===== src/rtl/enemy_hit_tracker_if.sv =====
// Signal bundle between the enemy hit tracker and the game-side logic
// (formation mover, bullet, renderer, game controller).
interface enemy_hit_tracker_if #(
  parameter int COLS = 8,
  parameter int ROWS = 3
);
  localparam int N     = COLS * ROWS;
  localparam int COL_W = $clog2(COLS);
  localparam int ROW_W = $clog2(ROWS);

  logic [9:0]       form_x;
  logic [9:0]       form_y;
  logic             endgame;
  logic             check_req;
  logic             bullet_active;
  logic [9:0]       bullet_x;
  logic [9:0]       bullet_y;
  logic             wave_restart;
  logic [N-1:0]     alive;
  logic             busy;
  logic             hit;
  logic             bullet_kill;
  logic [COL_W-1:0] hit_col;
  logic [ROW_W-1:0] hit_row;
  logic             done;
  logic [15:0]      score;
  logic             wave_clear;

  modport master (
    output form_x, form_y, endgame, check_req, bullet_active,
           bullet_x, bullet_y, wave_restart,
    input  alive, busy, hit, bullet_kill, hit_col, hit_row, done,
           score, wave_clear
  );

  modport slave (
    input  form_x, form_y, endgame, check_req, bullet_active,
           bullet_x, bullet_y, wave_restart,
    output alive, busy, hit, bullet_kill, hit_col, hit_row, done,
           score, wave_clear
  );
endinterface


===== src/rtl/enemy_hit_tracker.sv =====
// Keeps the enemy alive bitmap and, per check request, scans the grid one cell
// per clock, killing the first live enemy overlapping the bullet.
module enemy_hit_tracker #(
  parameter int COLS      = 8,
  parameter int ROWS      = 3,
  parameter int CELL_W    = 24,
  parameter int CELL_H    = 24,
  parameter int ENEMY_W   = 16,
  parameter int ENEMY_H   = 12,
  parameter int BULLET_W  = 2,
  parameter int BULLET_H  = 8,
  parameter int SCORE_INC = 10
) (
  input  logic             clk,
  input  logic             reset,
  enemy_hit_tracker_if.slave bus
);
  localparam int N     = COLS * ROWS;
  localparam int COL_W = $clog2(COLS);
  localparam int ROW_W = $clog2(ROWS);
  localparam int IDX_W = $clog2(N);

  typedef enum logic [1:0] {S_IDLE, S_SCAN, S_DONE} state_t;

  state_t           r_state;
  logic             r_busy;
  logic [IDX_W-1:0] r_idx;
  logic [COL_W-1:0] r_col;
  logic [ROW_W-1:0] r_row;
  logic [9:0]       r_bx;
  logic [9:0]       r_by;
  logic [9:0]       r_fx;
  logic [10:0]      r_x0;
  logic [10:0]      r_y0;
  logic [N-1:0]     r_alive;
  logic [15:0]      r_score;
  logic             r_hit;
  logic             r_bullet_kill;
  logic [COL_W-1:0] r_hit_col;
  logic [ROW_W-1:0] r_hit_row;
  logic             r_done;
  logic             r_wave_clear;

  logic [10:0] w_bx;
  logic [10:0] w_by;
  logic        w_overlap;
  logic        w_start;
  logic        w_kill;
  logic        w_last;
  logic [16:0] w_score_sum;
  logic [15:0] w_score_next;

  // Cell origin (r_x0/r_y0) is stepped incrementally; widened to 11 bits so nothing wraps.
  assign w_bx = {1'b0, r_bx};
  assign w_by = {1'b0, r_by};
  assign w_overlap = (w_bx < (r_x0 + 11'(ENEMY_W))) &&
                     ((w_bx + 11'(BULLET_W)) > r_x0) &&
                     (w_by < (r_y0 + 11'(ENEMY_H))) &&
                     ((w_by + 11'(BULLET_H)) > r_y0);

  assign w_start = bus.check_req & bus.bullet_active & ~bus.endgame & ~r_wave_clear;
  assign w_kill  = r_alive[r_idx] & w_overlap;
  assign w_last  = (r_idx == IDX_W'(N - 1));

  assign w_score_sum  = {1'b0, r_score} + 17'(SCORE_INC);
  assign w_score_next = w_score_sum[16] ? 16'hFFFF : w_score_sum[15:0];

  // Control FSM, alive bitmap, score and all registered outputs.
  always_ff @(posedge clk or negedge reset) begin
    if (!reset) begin
      r_state       <= S_IDLE;
      r_busy        <= 1'b0;
      r_idx         <= '0;
      r_col         <= '0;
      r_row         <= '0;
      r_bx          <= 10'd0;
      r_by          <= 10'd0;
      r_fx          <= 10'd0;
      r_x0          <= 11'd0;
      r_y0          <= 11'd0;
      r_alive       <= '1;
      r_score       <= 16'd0;
      r_hit         <= 1'b0;
      r_bullet_kill <= 1'b0;
      r_hit_col     <= '0;
      r_hit_row     <= '0;
      r_done        <= 1'b0;
      r_wave_clear  <= 1'b0;
    end else begin
      r_hit         <= 1'b0;
      r_bullet_kill <= 1'b0;
      r_done        <= 1'b0;
      r_wave_clear  <= (r_alive == '0);
      // A wave restart beats any kill and aborts a scan silently.
      if (bus.wave_restart) begin
        r_alive      <= '1;
        r_wave_clear <= 1'b0;
        r_state      <= S_IDLE;
        r_busy       <= 1'b0;
      end else begin
        case (r_state)
          S_IDLE: begin
            if (w_start) begin
              r_bx    <= bus.bullet_x;
              r_by    <= bus.bullet_y;
              r_fx    <= bus.form_x;
              r_x0    <= {1'b0, bus.form_x};
              r_y0    <= {1'b0, bus.form_y};
              r_idx   <= '0;
              r_col   <= '0;
              r_row   <= '0;
              r_state <= S_SCAN;
              r_busy  <= 1'b1;
            end else begin
              r_state <= S_IDLE;
            end
          end
          S_SCAN: begin
            if (w_kill) begin
              r_alive[r_idx] <= 1'b0;
              r_hit          <= 1'b1;
              r_bullet_kill  <= 1'b1;
              r_hit_col      <= r_col;
              r_hit_row      <= r_row;
              r_score        <= w_score_next;
              r_state        <= S_DONE;
            end else if (w_last) begin
              r_state <= S_DONE;
            end else begin
              r_idx <= r_idx + IDX_W'(1);
              if (r_col == COL_W'(COLS - 1)) begin
                r_col <= '0;
                r_row <= r_row + ROW_W'(1);
                r_x0  <= {1'b0, r_fx};
                r_y0  <= r_y0 + 11'(CELL_H);
              end else begin
                r_col <= r_col + COL_W'(1);
                r_x0  <= r_x0 + 11'(CELL_W);
              end
            end
          end
          S_DONE: begin
            r_done  <= 1'b1;
            r_state <= S_IDLE;
            r_busy  <= 1'b0;
          end
          default: begin
            r_state <= S_IDLE;
            r_busy  <= 1'b0;
          end
        endcase
      end
    end
  end

  assign bus.alive       = r_alive;
  assign bus.busy        = r_busy;
  assign bus.hit         = r_hit;
  assign bus.bullet_kill = r_bullet_kill;
  assign bus.hit_col     = r_hit_col;
  assign bus.hit_row     = r_hit_row;
  assign bus.done        = r_done;
  assign bus.score       = r_score;
  assign bus.wave_clear  = r_wave_clear;
endmodule


===== src/flat_wrapper.sv =====
// flat-port wrapper written by rule: the top's interface ports become plain ports
module enemy_hit_tracker_flat 
#(
  parameter int COLS      = 8,
  parameter int ROWS      = 3,
  parameter int CELL_W    = 24,
  parameter int CELL_H    = 24,
  parameter int ENEMY_W   = 16,
  parameter int ENEMY_H   = 12,
  parameter int BULLET_W  = 2,
  parameter int BULLET_H  = 8,
  parameter int SCORE_INC = 10
)
  (clk, reset, bus_form_x, bus_form_y, bus_endgame, bus_check_req, bus_bullet_active, bus_bullet_x, bus_bullet_y, bus_wave_restart, bus_alive, bus_busy, bus_hit, bus_bullet_kill, bus_hit_col, bus_hit_row, bus_done, bus_score, bus_wave_clear);
  enemy_hit_tracker_if #(.COLS(COLS), .ROWS(ROWS)) bus_i ();
  input  logic clk;
  input  logic reset;
  input wire logic [$bits(bus_i.form_x)-1:0] bus_form_x;
  input wire logic [$bits(bus_i.form_y)-1:0] bus_form_y;
  input wire logic [$bits(bus_i.endgame)-1:0] bus_endgame;
  input wire logic [$bits(bus_i.check_req)-1:0] bus_check_req;
  input wire logic [$bits(bus_i.bullet_active)-1:0] bus_bullet_active;
  input wire logic [$bits(bus_i.bullet_x)-1:0] bus_bullet_x;
  input wire logic [$bits(bus_i.bullet_y)-1:0] bus_bullet_y;
  input wire logic [$bits(bus_i.wave_restart)-1:0] bus_wave_restart;
  output wire logic [$bits(bus_i.alive)-1:0] bus_alive;
  output wire logic [$bits(bus_i.busy)-1:0] bus_busy;
  output wire logic [$bits(bus_i.hit)-1:0] bus_hit;
  output wire logic [$bits(bus_i.bullet_kill)-1:0] bus_bullet_kill;
  output wire logic [$bits(bus_i.hit_col)-1:0] bus_hit_col;
  output wire logic [$bits(bus_i.hit_row)-1:0] bus_hit_row;
  output wire logic [$bits(bus_i.done)-1:0] bus_done;
  output wire logic [$bits(bus_i.score)-1:0] bus_score;
  output wire logic [$bits(bus_i.wave_clear)-1:0] bus_wave_clear;
  assign bus_i.form_x = bus_form_x;
  assign bus_i.form_y = bus_form_y;
  assign bus_i.endgame = bus_endgame;
  assign bus_i.check_req = bus_check_req;
  assign bus_i.bullet_active = bus_bullet_active;
  assign bus_i.bullet_x = bus_bullet_x;
  assign bus_i.bullet_y = bus_bullet_y;
  assign bus_i.wave_restart = bus_wave_restart;
  assign bus_alive = bus_i.alive;
  assign bus_busy = bus_i.busy;
  assign bus_hit = bus_i.hit;
  assign bus_bullet_kill = bus_i.bullet_kill;
  assign bus_hit_col = bus_i.hit_col;
  assign bus_hit_row = bus_i.hit_row;
  assign bus_done = bus_i.done;
  assign bus_score = bus_i.score;
  assign bus_wave_clear = bus_i.wave_clear;
  enemy_hit_tracker #(.COLS(COLS), .ROWS(ROWS), .CELL_W(CELL_W), .CELL_H(CELL_H), .ENEMY_W(ENEMY_W), .ENEMY_H(ENEMY_H), .BULLET_W(BULLET_W), .BULLET_H(BULLET_H), .SCORE_INC(SCORE_INC)) u_core (.clk(clk), .reset(reset), .bus(bus_i));
endmodule

===== config.mk =====
export PLATFORM = ihp-sg13g2
export DESIGN_NAME = enemy_hit_tracker_flat
export DESIGN_NICKNAME = d
export VERILOG_FILES = /design/src/rtl/enemy_hit_tracker_if.sv /design/src/rtl/enemy_hit_tracker.sv /design/src/flat_wrapper.sv
export SDC_FILE = /design/constraint.sdc
export NUM_CORES = 1
export LEC_CHECK = 0
export BUFFER_PORTS_ARGS = -buffer_cell sg13g2_buf_2
export CORE_MARGIN = 24
export CORE_UTILIZATION = 54
export CTS_CLUSTER_DIAMETER = 30
export DETAILED_ROUTE_END_ITERATION = 10
export MAX_ROUTING_LAYER = Metal4
export PLACE_DENSITY = 0.79
export REMOVE_ABC_BUFFERS = 1
export SLEW_MARGIN = 20
export SYNTH_ARGS = -nofsm -noshare
export SYNTH_HDL_FRONTEND = slang
export SYNTH_SLANG_ARGS = --single-unit

===== constraint.sdc =====
create_clock -name clk -period 1.81 [get_ports clk]
set_input_delay 0.181 -clock clk [delete_from_list [all_inputs] [get_ports clk]]
set_output_delay 0.181 -clock clk [all_outputs]
set_load 0.01 [all_outputs]

===== ihp-sg13g2_excerpts/config.mk =====
# Excerpt of ihp-sg13g2/config.mk
# The design's config.mk overrides what is set with ?=.
export DONT_USE_CELLS += \
sg13g2_lgcp_1 \
sg13g2_sighold \
sg13g2_slgcp_1 \
sg13g2_dfrbp_2
export IO_PLACER_V ?= Metal2
export IO_PLACER_H ?= Metal3
export CORE_MARGIN ?= 17.5
export PLACE_DENSITY ?= 0.65
export MIN_ROUTING_LAYER    ?= Metal2
export MAX_ROUTING_LAYER    ?= Metal5

===== ihp-sg13g2_excerpts/tech.lef =====
# Excerpt of ihp-sg13g2/lef/sg13g2_tech.lef
LAYER Metal2
  TYPE ROUTING ;
  DIRECTION VERTICAL ;
  PITCH 0.48 ;
  WIDTH 0.20 ;
END Metal2
LAYER Metal3
  TYPE ROUTING ;
  DIRECTION HORIZONTAL ;
  PITCH 0.42 ;
  WIDTH 0.20 ;
END Metal3
LAYER Metal4
  TYPE ROUTING ;
  DIRECTION VERTICAL ;
  PITCH 0.48 ;
  WIDTH 0.20 ;
END Metal4
LAYER Metal5
  TYPE ROUTING ;
  DIRECTION HORIZONTAL ;
  PITCH 0.42 ;
  WIDTH 0.20 ;
END Metal5
# Excerpt of ihp-sg13g2/lef/sg13g2_stdcell.lef
SITE CoreSite
  CLASS CORE ;
  SIZE 0.48 BY 3.78 ;
END CoreSite

===== ihp-sg13g2_excerpts/setRC.tcl =====
# Excerpt of ihp-sg13g2/setRC.tcl
# kohm/um and pF/um, for estimates until the routed wires are extracted.
set_layer_rc -layer Metal2 -resistance 2.53519E-03 -capacitance 1.69121E-04
set_layer_rc -layer Metal3 -resistance 1.54329E-03 -capacitance 1.82832E-04
set_layer_rc -layer Metal4 -resistance 6.31424E-04 -capacitance 1.66454E-04
set_layer_rc -layer Metal5 -resistance 6.84051E-04 -capacitance 8.57431E-05
set_wire_rc -signal -resistance 2.07259E-03 -capacitance 1.73072E-04
set_wire_rc -clock -resistance 2.48603E-03 -capacitance 1.44812E-04

===== ihp-sg13g2_excerpts/cells.lib =====
/* An excerpt, not the whole library; the values are those that the flow read. Cells: for some kinds
   of gate, the type with the most total area after synthesis of the first run. Some cells of the
   worst setup path after synthesis of the first run are included. Some of that path's arcs have
   their delay table, in full. Where several tables fit an arc's edges, the slowest sets its delay;
   tables that set no delay on this path are left out. Everything else is left out. */
/* ihp-sg13g2/lib/sg13g2_stdcell_typ_1p20V_25C.lib */
library (sg13g2_stdcell_typ_1p20V_25C) {
  delay_model : table_lookup;
  capacitive_load_unit (1,pf);
  leakage_power_unit : "1pW";
  time_unit : "1ns";
  voltage_unit : "1V";
  nom_temperature : 25;
  nom_voltage : 1.2;
  operating_conditions (sg13g2_stdcell_typ_1p20V_25C) {
    process : 1;
    temperature : 25;
    voltage : 1.2;
  }
  lu_table_template (TIMING_DELAY_7x7ds1) {
    variable_1 : input_net_transition;
    variable_2 : total_output_net_capacitance;
  }
  cell (sg13g2_a221oi_1) {
    area : 14.5152;
    pin (Y) {
      direction : "output";
      function : "!((A1*A2)+(B1*B2)+C1)";
      timing () {
        related_pin : "B2";
        timing_sense : negative_unate;
        timing_type : combinational;
        when : "(A1 * !A2 * B1 * !C1)";
        cell_rise (TIMING_DELAY_7x7ds1) {
          index_1 ("0.0186, 0.0966, 0.174, 0.3294, 0.6408, 1.263, 2.5074");
          index_2 ("0.001, 0.0234, 0.039, 0.0648, 0.108, 0.18, 0.3");
          values ( \
            "0.107336, 0.3069, 0.444153, 0.670791, 1.05023, 1.68157, 2.73412", \
            "0.136267, 0.33759, 0.475176, 0.70241, 1.08132, 1.71433, 2.76564", \
            "0.157489, 0.364341, 0.502094, 0.729024, 1.10886, 1.74051, 2.79396", \
            "0.190059, 0.415989, 0.55627, 0.784059, 1.16386, 1.79589, 2.8489", \
            "0.23475, 0.5061, 0.657984, 0.894278, 1.27707, 1.90975, 2.9628", \
            "0.292029, 0.639331, 0.81966, 1.08393, 1.48967, 2.13348, 3.18669", \
            "0.375875, 0.83052, 1.06028, 1.38107, 1.84952, 2.54799, 3.6347" \
          );
        }
      }
    }
    pin (A1) {
      direction : "input";
      capacitance : 0.00296655;
    }
    pin (A2) {
      direction : "input";
      capacitance : 0.00300247;
    }
    pin (B1) {
      direction : "input";
      capacitance : 0.00292453;
    }
    pin (B2) {
      direction : "input";
      capacitance : 0.00302059;
    }
    pin (C1) {
      direction : "input";
      capacitance : 0.0028559;
    }
  }
  cell (sg13g2_and3_2) {
    area : 12.7008;
    pin (X) {
      direction : "output";
      function : "(A*B*C)";
      timing () {
        related_pin : "C";
        timing_sense : positive_unate;
        timing_type : combinational;
        cell_rise (TIMING_DELAY_7x7ds1) {
          index_1 ("0.0186, 0.0966, 0.174, 0.3294, 0.6408, 1.263, 2.5074");
          index_2 ("0.001, 0.0468, 0.078, 0.1296, 0.216, 0.36, 0.6");
          values ( \
            "0.125011, 0.213921, 0.259106, 0.331764, 0.452431, 0.652379, 0.985949", \
            "0.155033, 0.24422, 0.289768, 0.362592, 0.483089, 0.683346, 1.01735", \
            "0.177916, 0.268346, 0.313975, 0.386821, 0.507461, 0.707623, 1.04194", \
            "0.214039, 0.307874, 0.353932, 0.426961, 0.547623, 0.747927, 1.08125", \
            "0.269278, 0.368721, 0.416187, 0.488563, 0.609242, 0.809538, 1.14272", \
            "0.345158, 0.458917, 0.507058, 0.581662, 0.701029, 0.901316, 1.23455", \
            "0.446099, 0.582405, 0.6359, 0.712721, 0.834024, 1.0353, 1.36764" \
          );
        }
      }
    }
    pin (A) {
      direction : "input";
      capacitance : 0.00255446;
    }
    pin (B) {
      direction : "input";
      capacitance : 0.00252396;
    }
    pin (C) {
      direction : "input";
      capacitance : 0.00252784;
    }
  }
  cell (sg13g2_dfrbpq_1) {
    area : 48.9888;
    cell_leakage_power : 510.516;
    pin (Q) {
      direction : "output";
      function : "IQ";
    }
    pin (CLK) {
      direction : "input";
      capacitance : 0.00276968;
    }
    pin (D) {
      direction : "input";
      capacitance : 0.00141962;
    }
    pin (RESET_B) {
      direction : "input";
      capacitance : 0.00508666;
    }
    ff (IQ,IQN) {
      clear : "RESET_B'";
      clocked_on : "CLK";
      next_state : "D";
    }
  }
  cell (sg13g2_mux2_1) {
    area : 18.144;
    cell_leakage_power : 246.339;
    pin (X) {
      direction : "output";
      function : "(!S*A0)+(S*A1)";
    }
    pin (A0) {
      direction : "input";
      capacitance : 0.00278055;
    }
    pin (A1) {
      direction : "input";
      capacitance : 0.00288461;
    }
    pin (S) {
      direction : "input";
      capacitance : 0.00505031;
    }
  }
  cell (sg13g2_o21ai_1) {
    area : 9.072;
    cell_leakage_power : 126.64;
    pin (Y) {
      direction : "output";
      function : "!((A1+A2)*B1)";
    }
    pin (A1) {
      direction : "input";
      capacitance : 0.00337155;
    }
    pin (A2) {
      direction : "input";
      capacitance : 0.0033406;
    }
    pin (B1) {
      direction : "input";
      capacitance : 0.00320963;
    }
  }
  cell (sg13g2_or4_1) {
    area : 14.5152;
    pin (X) {
      direction : "output";
      function : "(A+B+C+D)";
      timing () {
        related_pin : "A";
        timing_sense : positive_unate;
        timing_type : combinational;
        cell_fall (TIMING_DELAY_7x7ds1) {
          index_1 ("0.0186, 0.0966, 0.174, 0.3294, 0.6408, 1.263, 2.5074");
          index_2 ("0.001, 0.0234, 0.039, 0.0648, 0.108, 0.18, 0.3");
          values ( \
            "0.186325, 0.273292, 0.314355, 0.376627, 0.47518, 0.635858, 0.90263", \
            "0.21251, 0.299456, 0.341238, 0.403, 0.501472, 0.662333, 0.928837", \
            "0.231399, 0.318971, 0.360401, 0.422785, 0.520952, 0.681753, 0.948369", \
            "0.259576, 0.349301, 0.391453, 0.454151, 0.552887, 0.713769, 0.980452", \
            "0.297874, 0.392412, 0.436033, 0.500334, 0.599201, 0.760749, 1.0277", \
            "0.342544, 0.448359, 0.494647, 0.560988, 0.661532, 0.823234, 1.09098", \
            "0.390952, 0.517973, 0.570618, 0.642783, 0.748923, 0.912335, 1.18113" \
          );
        }
      }
    }
    pin (A) {
      direction : "input";
      capacitance : 0.00258785;
    }
    pin (B) {
      direction : "input";
      capacitance : 0.00249715;
    }
    pin (C) {
      direction : "input";
      capacitance : 0.00246439;
    }
    pin (D) {
      direction : "input";
      capacitance : 0.00238229;
    }
  }
}

### Yosys cells after proc, flatten, opt, wreduce, memory -nomap -nowiden

Index checks and enable logic that the tools add are counted.

* add/sub/neg operators: 10
* magnitude comparators: 6
* equality and inequality tests: 11
* mux-type cells: 46
* bitwise operators: 9
* reductions and logical operators: 15

Operator list (number)
* 11-bit two-way mux: 8
* 24-bit two-way mux: 3
* 11-bit one-hot mux with 2 select lines: 2
* 11-bit by 5-bit adder with 11-bit output (second input constant): 3
* 24-bit bitwise AND: 1
* 24-bit logical NOT: 1
* 24-bit NOT: 1
* 11-bit greater-than comparator: 2
* 10-bit by 11-bit less-than comparator with 1-bit output: 2
* 16-bit by 4-bit adder with 17-bit output (second input constant): 1
* 16-bit two-way mux: 1
* 5-bit two-way mux: 3
* 2-bit two-way mux: 7
* 3-bit two-way mux: 4
* 10-bit by 2-bit adder with 11-bit output (second input constant): 1
* 10-bit by 4-bit adder with 11-bit output (second input constant): 1
* 11-bit by 4-bit adder with 11-bit output (second input constant): 1
* 1-bit two-way mux: 11
* 5-bit one-hot mux with 2 select lines: 1
* 2-bit one-hot mux with 2 select lines: 2
* 5-bit by 6-bit less-than comparator with 1-bit output (second input constant): 1
* 2-bit != test (second input constant): 3
* 3-bit one-hot mux with 2 select lines: 1
* 3-bit AND reduction: 2
* other kinds (22): 34

* flip-flop bits (word level): 113

### Longest topological paths before layout

Gate-level depths: netlist of the first run.

* depth after elaboration: 9
* depth in mapped cells: 16

### Worst setup path before layout of the first run

Ideal clock, no wire load.

* kind: flip-flop to flip-flop
* start point: register u_core.r_by[5]
* end point: register u_core.r_hit_col[0] (netlist: u_core.bus.hit_col[0])
* arrival: 1.846 ns
* slack: -0.158 ns
* cell stages (with the launch flop): 17
* clock period less this slack: 1.968 ns
* path through: dfrbpq_1 -> buf_8 -> and4_1 -> buf_2 -> and3_2 -> buf_8 -> nor2_1 -> or2_1 -> a221oi_1 -> o21ai_1 -> or4_1 -> buf_2 -> a21oi_2 -> buf_8 -> and2_1 -> buf_4 -> mux2_1

* cells in the longest elaborated chain, start to end: 5

Ends and longest elaborated chain
* start, declared: line enemy_hit_tracker.sv:31 `logic [9:0] r_by;`
* start signal, assigned: line enemy_hit_tracker.sv:105 `r_by <= bus.bullet_y;`
* 10-bit by 4-bit adder with 11-bit output or 10-bit by 11-bit less-than comparator with 1-bit output (tied branches): line enemy_hit_tracker.sv:59, enemy_hit_tracker.sv:58
* 11-bit greater-than comparator or 1-bit logical AND (tied branches): line enemy_hit_tracker.sv:59, enemy_hit_tracker.sv:57
* 1-bit logical AND *: line enemy_hit_tracker.sv:58 `(w_by < (r_y0 + 11'(ENEMY_H))) &&`
* 1-bit bitwise AND *: line enemy_hit_tracker.sv:62 `assign w_kill = r_alive[r_idx] & w_overlap;`
* 3-bit AND reduction (no line) *
* end signal, assigned: line enemy_hit_tracker.sv:123 `r_hit_col <= r_col;`
* end, declared: line enemy_hit_tracker.sv:39 `logic [COL_W-1:0] r_hit_col;`

Every way passes the cells marked *; elsewhere a longest branch is shown, timed or not.
A chain may end at the register's enable or synchronous reset.

### Final worst setup path of the first run

* start point: register u_core.r_bx[3]
* end point: register u_core.r_y0[3]

* cells in the longest elaborated chain, start to end: 8

Ends and longest elaborated chain
* start, declared: line enemy_hit_tracker.sv:30 `logic [9:0] r_bx;`
* start signal, assigned: line enemy_hit_tracker.sv:104 `r_bx <= bus.bullet_x;`
* 10-bit by 2-bit adder with 11-bit output: line enemy_hit_tracker.sv:57 `((w_bx + 11'(BULLET_W)) > r_x0) &&`
* 11-bit greater-than comparator: line enemy_hit_tracker.sv:57
* 1-bit logical AND *: line enemy_hit_tracker.sv:56 `assign w_overlap = (w_bx < (r_x0 + 11'(ENEMY_W))) &&`
* 1-bit logical AND *: line enemy_hit_tracker.sv:57
* 1-bit logical AND *: line enemy_hit_tracker.sv:58
* 1-bit bitwise AND *: line enemy_hit_tracker.sv:62
* 2-bit != test (no line) *
* 6-bit AND reduction (no line) *
* end signal, assigned: line enemy_hit_tracker.sv:108 `r_y0 <= {1'b0, bus.form_y};`
* end signal, assigned: line enemy_hit_tracker.sv:135 `r_y0 <= r_y0 + 11'(CELL_H);`
* end, declared: line enemy_hit_tracker.sv:34 `logic [10:0] r_y0;`

Marked as above.

### Cells and area after synthesis of the first run, for the excerpt's cell types

Instances and area
* dfrbpq_1: number 113, area of all instances 5535.7 um2
* mux2_1: number 49, area of all instances 889.1 um2
* o21ai_1: number 69, area of all instances 626.0 um2
* a221oi_1: number 28, area of all instances 406.4 um2
* or4_1: number 4, area of all instances 58.1 um2
* and3_2: number 4, area of all instances 50.8 um2
* types not in the excerpt (30): number 648, area of all instances 6201.0 um2
* all cells: number 915, area of all instances 13767.1 um2

### Cell delays on the worst setup path before layout of the first run

Ideal clock, no wire load.

* kind: flip-flop to flip-flop
* launch clock arrival: 0.0000 ns

Arc by arc
* dfrbpq_1: timing arc CLK to Q, edge in and out rise to rise, input transition 0.0000 ns, fanout 1, output load 0.0087 pF, cell delay 0.1698 ns, arrival at the output 0.1698 ns
* buf_8: timing arc A to X, edge in and out rise to rise, input transition 0.0467 ns, fanout 10, output load 0.0298 pF, cell delay 0.0809 ns, arrival at the output 0.2506 ns
* and4_1: timing arc C to X, edge in and out rise to rise, input transition 0.0295 ns, fanout 1, output load 0.0027 pF, cell delay 0.1458 ns, arrival at the output 0.3964 ns
* buf_2: timing arc A to X, edge in and out rise to rise, input transition 0.0378 ns, fanout 5, output load 0.0169 pF, cell delay 0.0897 ns, arrival at the output 0.4862 ns
* and3_2: timing arc C to X, edge in and out rise to rise, input transition 0.0465 ns, fanout 1, output load 0.0087 pF, cell delay 0.1507 ns, arrival at the output 0.6369 ns
* buf_8: timing arc A to X, edge in and out rise to rise, input transition 0.0468 ns, fanout 5, output load 0.0144 pF, cell delay 0.0748 ns, arrival at the output 0.7117 ns
* nor2_1: timing arc B to Y, edge in and out rise to fall, input transition 0.0222 ns, fanout 1, output load 0.0022 pF, cell delay 0.0258 ns, arrival at the output 0.7376 ns
* or2_1: timing arc B to X, edge in and out fall to fall, input transition 0.0273 ns, fanout 1, output load 0.0030 pF, cell delay 0.0952 ns, arrival at the output 0.8328 ns
* a221oi_1: timing arc B2 to Y, edge in and out fall to rise, input transition 0.0284 ns, fanout 1, output load 0.0035 pF, cell delay 0.1335 ns, arrival at the output 0.9663 ns
* o21ai_1: timing arc A2 to Y, edge in and out rise to fall, input transition 0.1141 ns, fanout 1, output load 0.0026 pF, cell delay 0.0732 ns, arrival at the output 1.0395 ns
* or4_1: timing arc A to X, edge in and out fall to fall, input transition 0.0457 ns, fanout 1, output load 0.0026 pF, cell delay 0.2015 ns, arrival at the output 1.2410 ns
* buf_2: timing arc A to X, edge in and out fall to fall, input transition 0.0408 ns, fanout 5, output load 0.0177 pF, cell delay 0.0939 ns, arrival at the output 1.3349 ns
* a21oi_2: timing arc B1 to Y, edge in and out fall to rise, input transition 0.0404 ns, fanout 1, output load 0.0087 pF, cell delay 0.0709 ns, arrival at the output 1.4058 ns
* buf_8: timing arc A to X, edge in and out rise to rise, input transition 0.0650 ns, fanout 7, output load 0.0523 pF, cell delay 0.0986 ns, arrival at the output 1.5045 ns
* and2_1: timing arc B to X, edge in and out rise to rise, input transition 0.0410 ns, fanout 1, output load 0.0039 pF, cell delay 0.0885 ns, arrival at the output 1.5930 ns
* buf_4: timing arc A to X, edge in and out rise to rise, input transition 0.0317 ns, fanout 7, output load 0.0296 pF, cell delay 0.1013 ns, arrival at the output 1.6943 ns
* mux2_1: timing arc S to X, edge in and out rise to fall, input transition 0.0467 ns, fanout 1, output load 0.0014 pF, cell delay 0.1519 ns, arrival at the output 1.8462 ns

* arrival: 1.8462 ns
* data required time: 1.6878 ns
* slack: -0.1584 ns

==> metrics.txt, run 1 <==
maximum vdd ir drop approximately 9.4 mV; Rows 41; largest net degree at the start of global routing 17; Internal 9664 µW; GPL Wtd Cong 0.6491; Synth Instances a little over 900; final antenna diode count 0; minimum hold slack 27.54 ps; Comb power frac 40.0%; Worst Setup End Kind flop; Final ANT Viol Nets 0; routed via count 8407; clk sinks roughly 110; multi-input logic area 6993 µm²; failing checks max-fanout violations, negative setup slack; syn avg cell area 15.05 µm²; Area growth syn-to-layout 34.79%; sequential cell fraction of total power between 30% and 40%; DRT Metal2 WL approximately 18000 µm; clock group share of total power 26.2%; Cell variety after synth 36; count leader, synth dfrbpq_1; min-delay worst type in -> reg; P_leak 0.5547 µW; CTS tree done; slew margin rel. 84.70%; outcome complete, but fails checks; TNS Setup -27590 ps; cell area power density 757.3 nW/µm²; Routed Metal4 length 2475 µm; crit path from u_core.r_bx[3]$_DFFE_PN0P_; Finish-stage setup viols 77; final setup margin -463.8 ps; top cells by count, synth dfrbpq_1, o21ai_1, nand2_1, nor2_1, inv_1; chip height around 210 µm; DR pass1 iterations 5; vias per std cell around 6.4; Reg-to-Reg Start u_core.r_bx[3]$_DFFE_PN0P_; # IOs 96; H-tree levels 5; post-synthesis register bit count 113; clk_skew between 10 and 15 ps; Filler Cell Count 996; min cycle time layout 2274 ps; Sw Share between 30% and 40%; initial antenna violation count 0; ranking of synthesized cells by area dfrbpq_1, mux2_1, o21ai_1, nand4_1, a21oi_1; Worst-path clk slew approximately 20 ps; crit start category flop; Core ar. 24700 µm²; die width 207.7 µm; Final Hold Fails 0; clock tree buffer depth 3; DR iter-0 viols around 750; Reg area 5543 µm²; Max Clk Rate 439.8 MHz; Synth Flop Type dfrbpq_1; fin. max-slew vios 0; crit path max fanout 8; Sw Pwr around 4400 µW; Die ar. between 40000 and 50000 µm²; Total Routing Usage GR 14.51%; PortBufs 95; period utilization 125.6%; Starting Density 55.74%; routed wl Metal3 about 15000 µm; Well Taps 0; Root Driver buf_8; Critical Path RT 2060 ps; synthesized area 13770 µm²; Post-Route WL 35100 µm; Worst Max-Slew Pin Slew 383.6 ps; pre-CTS WS -360.2 ps; RSZ-0062 raised after global routing yes; post-synthesis sequential area ratio 40.21%; Ys Warns 1; Max-Cap Viols 0; layout cell share with drive strength beyond 1 18.96%; first-pass GRT wire length about 53000 µm; max-fanout violation count 1; crit path kind reg -> reg; WL per Instance ~27 µm; Congestion Overflow GR 0; top-area cell type share of the netlist area 40.21%; vias in the first global route 8116; nets 1341; leading area contributor after synthesis dfrbpq_1; hpwl dp 24870 µm; Critical Path AT 2520 ps; Num CTS Buffers 49; worst min-delay path startpoint bus_form_x[1]; drc violations 0; Worst-Skew Late Latency ~370 ps
## power groups by stage
stage          registers (µW)  logic [µW]  clock network [µW]
3_3_place_gp             4710        4830                   0
3_5_place_dp             4720        4980                   0
6_report                 4740        5620                3690
4_1_cts                  4720        5230                3690
2_1_floorplan            4930        2710                   0
5_1_grt                  4810        6070                3830
## metrics by stage
step / util (%) / std cells / total power [µW] / cell area [µm²]
2_1_floorplan: - / 821 / 7640 / 12770
3_3_place_gp: 64.22 / 1190 / 9541 / 15860
3_5_place_dp: 64.22 / 1190 / 9704 / 15860
4_1_cts: 73.54 / 1293 / 13640 / 18160
5_1_grt: 75.14 / 1308 / 14710 / 18560
6_report: 75.14 / 1308 / 14050 / 18560
## area by class of cell
cell class	count	share of cell area, %
multi-input cells	648	37.68
clock buffers	49	8.105
clock inverters	15	0.4400
flip-flops and latches	113	29.87
repair buffers	423	22.12
inverters	60	1.789
## cells by family (layout without fill, tap and decap cells)
logic type / after synthesis / count (layout) / share of synthesized area, %
AND/OR/NAND/NOR: 389 / 389 / 25.87
AO/OA/AOI/OAI: 180 / 180 / 13.61
buffers and inverters: 154 / 547 / 9.660
flip-flops: 113 / 113 / 40.21
multiplexers: 55 / 55 / 8.118
XOR/XNOR: 24 / 24 / 2.530
## per-layer routing
metal,GRT usage (%),share of wire (%)
Metal5,-,0
Metal4,0.6491,7.1
Metal3,15.75,42
Metal2,26.78,51
## worst max-delay path, cell delays in order (launching register included)
cell and delay, ps:
dfrbpq_2 200, buf_2 130, buf_1 110, nand4_1 140, buf_2 120, buf_1 80, nor3_1 100, or2_1 100
a221oi_1 70, a22oi_1 120, nand4_1 170, buf_4 140, a22oi_1 160, buf_4 170, buf_1 100, mux2_1 170
nand2b_1 80
## state kept, by name, summed over array words and instances, names as in the netlist, 5 cells and up
register	cells
u_core.r_x0	11
u_core.bus.score	16
u_core.r_idx	5
u_core.r_by	10
u_core.r_bx	10
u_core.r_y0	11
u_core.bus.alive	24
u_core.r_fx	10
## repair_timing
item	4_1_cts	5_1_grt
endpoints found under the hold margin	26	2
gates cloned	0	0
setup buffers	14	15
hold buffers	26	2
endpoints found under the setup margin	77	77
pin swaps	66	37
gates resized for setup	28	33
## layout by cell type, fill, tap and decap left out, types with 28 or more instances in the layout
master | Yosys | routed
nor2_1 | 64 | 63
nand2b_1 | 33 | 33
buf_8 | 11 | 49
o21ai_1 | 69 | 69
a21oi_1 | 52 | 49
mux2_1 | 49 | 49
nand3_1 | 35 | 35
dlygate4sd3_1 | 0 | 28
a221oi_1 | 28 | 28
nand4_1 | 53 | 53
buf_2 | 20 | 144
dfrbpq_1 | 113 | 109
nand2_1 | 64 | 64
buf_1 | 53 | 225
inv_1 | 59 | 74
## final timing paths
| check | to | slack (ps) | cells after the start |
|---|---|---|---|
| max | u_core.r_y0[3]$_DFFE_PN0P_ | -460 | 16 |
| min | u_core.r_fx[1]$_DFFE_PN0P_ | 30 | 2 |
| max reg2reg | u_core.r_y0[3]$_DFFE_PN0P_ | -460 | 16 |
| min reg2reg | u_core.r_fx[5]$_DFFE_PN0P_ | 300 | 2 |
| max in group asynchronous | u_core.r_by[8]$_DFFE_PN0P_ | 1190 | 3 |
| min in group asynchronous | u_core.bus.score[1]$_DFFE_PN0P_ | 260 | 2 |
No activity file was read; power rests on OpenSTA's default activity.
==> run 2: changes to the inputs <==
--- a/config.mk
+++ b/config.mk
@@ -6,6 +6,7 @@
 export NUM_CORES = 1
 export LEC_CHECK = 0
 export BUFFER_PORTS_ARGS = -buffer_cell sg13g2_buf_2
+export CORE_ASPECT_RATIO = 1.75
 export CORE_MARGIN = 24
 export CORE_UTILIZATION = 54
 export CTS_CLUSTER_DIAMETER = 30
==> run 2 against run 1 <==
  * The run still ends with max-fanout violations, negative setup slack unresolved
  * Sequential share of layout area rose by 0.14 points
  * Count of clock-buffer cells in the layout did not move
  * Setup slack improved by 43 ps
  * Worst hold slack got worse by 1.1 ps
  * Critical path depth rose by 2
  * Non-clock buffer count fell by 7
  * Flip-flop and latch count did not move
  * Critical path type unchanged
  * Largest cell class unchanged
==> metrics.txt, run 2 (synthesis gave the netlist of run 1 again) <==
outcome complete, but fails checks; failing checks max-fanout violations, negative setup slack; period utilization 123.3%; R2R cell count 18; H-tree levels 5; CTS tree done; CP Cell Sequence buf_2 > nand4_1 > buf_2 > buf_1 > buf_1 > buf_1 > nor3_1 > inv_1 > a21oi_1 > nor4_2 > a22oi_1 > nand4_1 > buf_4 > a21oi_2 > buf_8 > buf_8 > nand4_1 > a21oi_1; Max Clk Rate between 400 and 500 MHz; Internal 9603 µW; Rows 55; Reg-to-Reg Start u_core.r_bx[1]$_DFFE_PN0P_; Sw Pwr 4312 µW; sequential cell fraction of total power 34.0%; fin. max-slew vios 0; clk sinks 113; Critical Path Slowest Stage Cell nand4_1; hold depth 2; Comb power frac 39.2%; # IOs between 90 and 100; slew margin rel. 86.33%; crit path kind reg -> reg; Placed Cells 1191; leading cell types in the layout, fill and taps excluded buf_1, buf_2, dfrbpq_1; maximum vdd ir drop 16.37 mV; Finish-stage setup viols slightly below 80; Max-Cap Viols 0; vias per std cell 6.577; R2R Setup Slk -420 ps; drc violations 0; Hold Path End u_core.r_bx[2]$_DFFE_PN0P_; layout cell share with drive strength beyond 1 19.06%; routed wl Metal3 13380 µm; max-fanout violation count 1; final setup margin -421.2 ps; Congestion Overflow GR 0; first-pass GRT wire length 54170 µm; Well Taps 0; Critical Path RT 2030 ps; chip height 259.2 µm; Worst-path clk slew 20 ps; final non-filler cell total 1301; Total Routing Usage GR between 10% and 20%; commonest non-fill, non-tap cell in the layout buf_1; Worst-Skew Late Latency 370 ps; Critical Path AT between 2000 and 2500 ps; largest net degree at the start of global routing 17; final antenna diode count 0; delay-heaviest family, CP buffers and inverters; minimum hold slack about 26 ps; Worst Max-Slew Pin Slew 342.7 ps; die width around 170 µm; P_leak 0.5717 µW; Final Hold Fails 0; Core ar. roughly 25000 µm²; CP max stage delay around 210 ps; max FFs per register 24; Area growth syn-to-layout 34.16%; DRT Metal2 WL 18060 µm; Post-Route WL 35710 µm; DR pass1 iterations 5; Final ANT Viol Nets 0; Routed Metal4 length about 4300 µm; crit path max fanout 7; Num CTS Buffers just under 50; Buf/Inv on CP 9; Starting Density 54.97%; clk_skew between 6 and 7 ps; routed via count 8557; Root Driver buf_8; clock group share of total power a little over a quarter; cell area power density 753.4 nW/µm²; hpwl dp 26070 µm; vias in the first global route between 7000 and 8000; min-delay worst type in -> reg; RSZ-0062 raised after global routing yes; worst flop-to-flop path endpoint u_core.bus.alive[15]$_DFFE_PN1P_; PortBufs 95; worst min-delay path startpoint bus_bullet_x[2]; Sw Share 30.99%; DR iter-0 viols 750; clock tree buffer depth 3; crit start category flop; WL per Instance roughly 27 µm; nets 1334; min cycle time layout 2231 ps; Die ar. 43730 µm²; Worst Setup End Kind flop; GPL Wtd Cong 0.6716; initial antenna violation count 0
[run 2: cell types whose count changed in the layout (fill, tap and decap cells not counted), sizes merged]
cell         previous run  this run
dlygate4sd3            28        26
buf                   444       439
[run 2: metal layers]
layer   GRT usage [%]  part of all wire [%]  vias up
Metal5              -                     0        -
Metal4         0.8734                    12        0
Metal3          14.19                    37      605
Metal2          29.17                    51     3880
Metal1              -                     -     4072
[run 2: worst max-delay path by stage]
stage	from	to	slack (ps)	cells past startpoint
after detailed placement	u_core.r_bx[3]$_DFFE_PN0P_	u_core.bus.alive[19]$_DFFE_PN1P_	-530	13
after CTS	u_core.r_bx[4]$_DFFE_PN0P_	u_core.bus.score[9]$_DFFE_PN0P_	-360	14
after floorplan	bus_bullet_active	u_core.r_x0[3]$_DFFE_PN0P_	-1110	7
after global placement	u_core.r_bx[3]$_DFFE_PN0P_	u_core.r_y0[6]$_DFFE_PN0P_	-540	12
after global routing	u_core.r_bx[1]$_DFFE_PN0P_	u_core.bus.alive[15]$_DFFE_PN1P_	-540	14
final	u_core.r_bx[1]$_DFFE_PN0P_	u_core.bus.alive[15]$_DFFE_PN1P_	-420	18
[run 2: repair_timing]
action	in CTS	in global routing
pin swaps	59	18
hold buffers	23	3
endpoints found under the hold margin	24	3
endpoints found under the setup margin	77	77
gates resized for setup	38	22
setup buffers	16	5
[run 2: power by group through the flow]
stage,Combinational [µW],Clock (µW),Sequential (µW)
floorplan,2710,0,4930
detailed placement,4950,0,4730
CTS,5230,3720,4730
global route,5960,3880,4800
global placement,4850,0,4720
finish,5460,3720,4740
[run 2: worst register-to-register path, stage delays in order, from the launching register on]
cell and delay (ps):
dfrbpq_2 190, buf_2 80, nand4_1 110, buf_2 110
buf_1 70, buf_1 60, buf_1 60, nor3_1 170
inv_1 60, a21oi_1 100, nor4_2 70, a22oi_1 90
nand4_1 140, buf_4 130, a21oi_2 110, buf_8 120
buf_8 70, nand4_1 210, a21oi_1 140
[run 2: cell type report]
type / instances / area, µm²
Multi-Input combinational cell: 648 / 7004
Inverter: 60 / 332.0
Timing Repair Buffer: 416 / 4006
Sequential cell: 113 / 5543
Clock buffer: 49 / 1504
Clock inverter: 15 / 81.65
Fill cell: 1060 / 6577
[run 2: through the flow]
stage                     util [%]  setup slack (ps)  TNS (ps)  cell area [µm²]  total power, µW
after global routing         73.74            -536.8    -34710            18470            14640
final                        73.74            -421.2    -24130            18470            13920
after floorplan                  -             -1105    -66620            12770             7640
after detailed placement     63.34            -525.4    -34490            15870             9678
after CTS                    72.68            -360.5    -22800            18200            13680
after global placement       63.34            -540.4    -33530            15870             9567
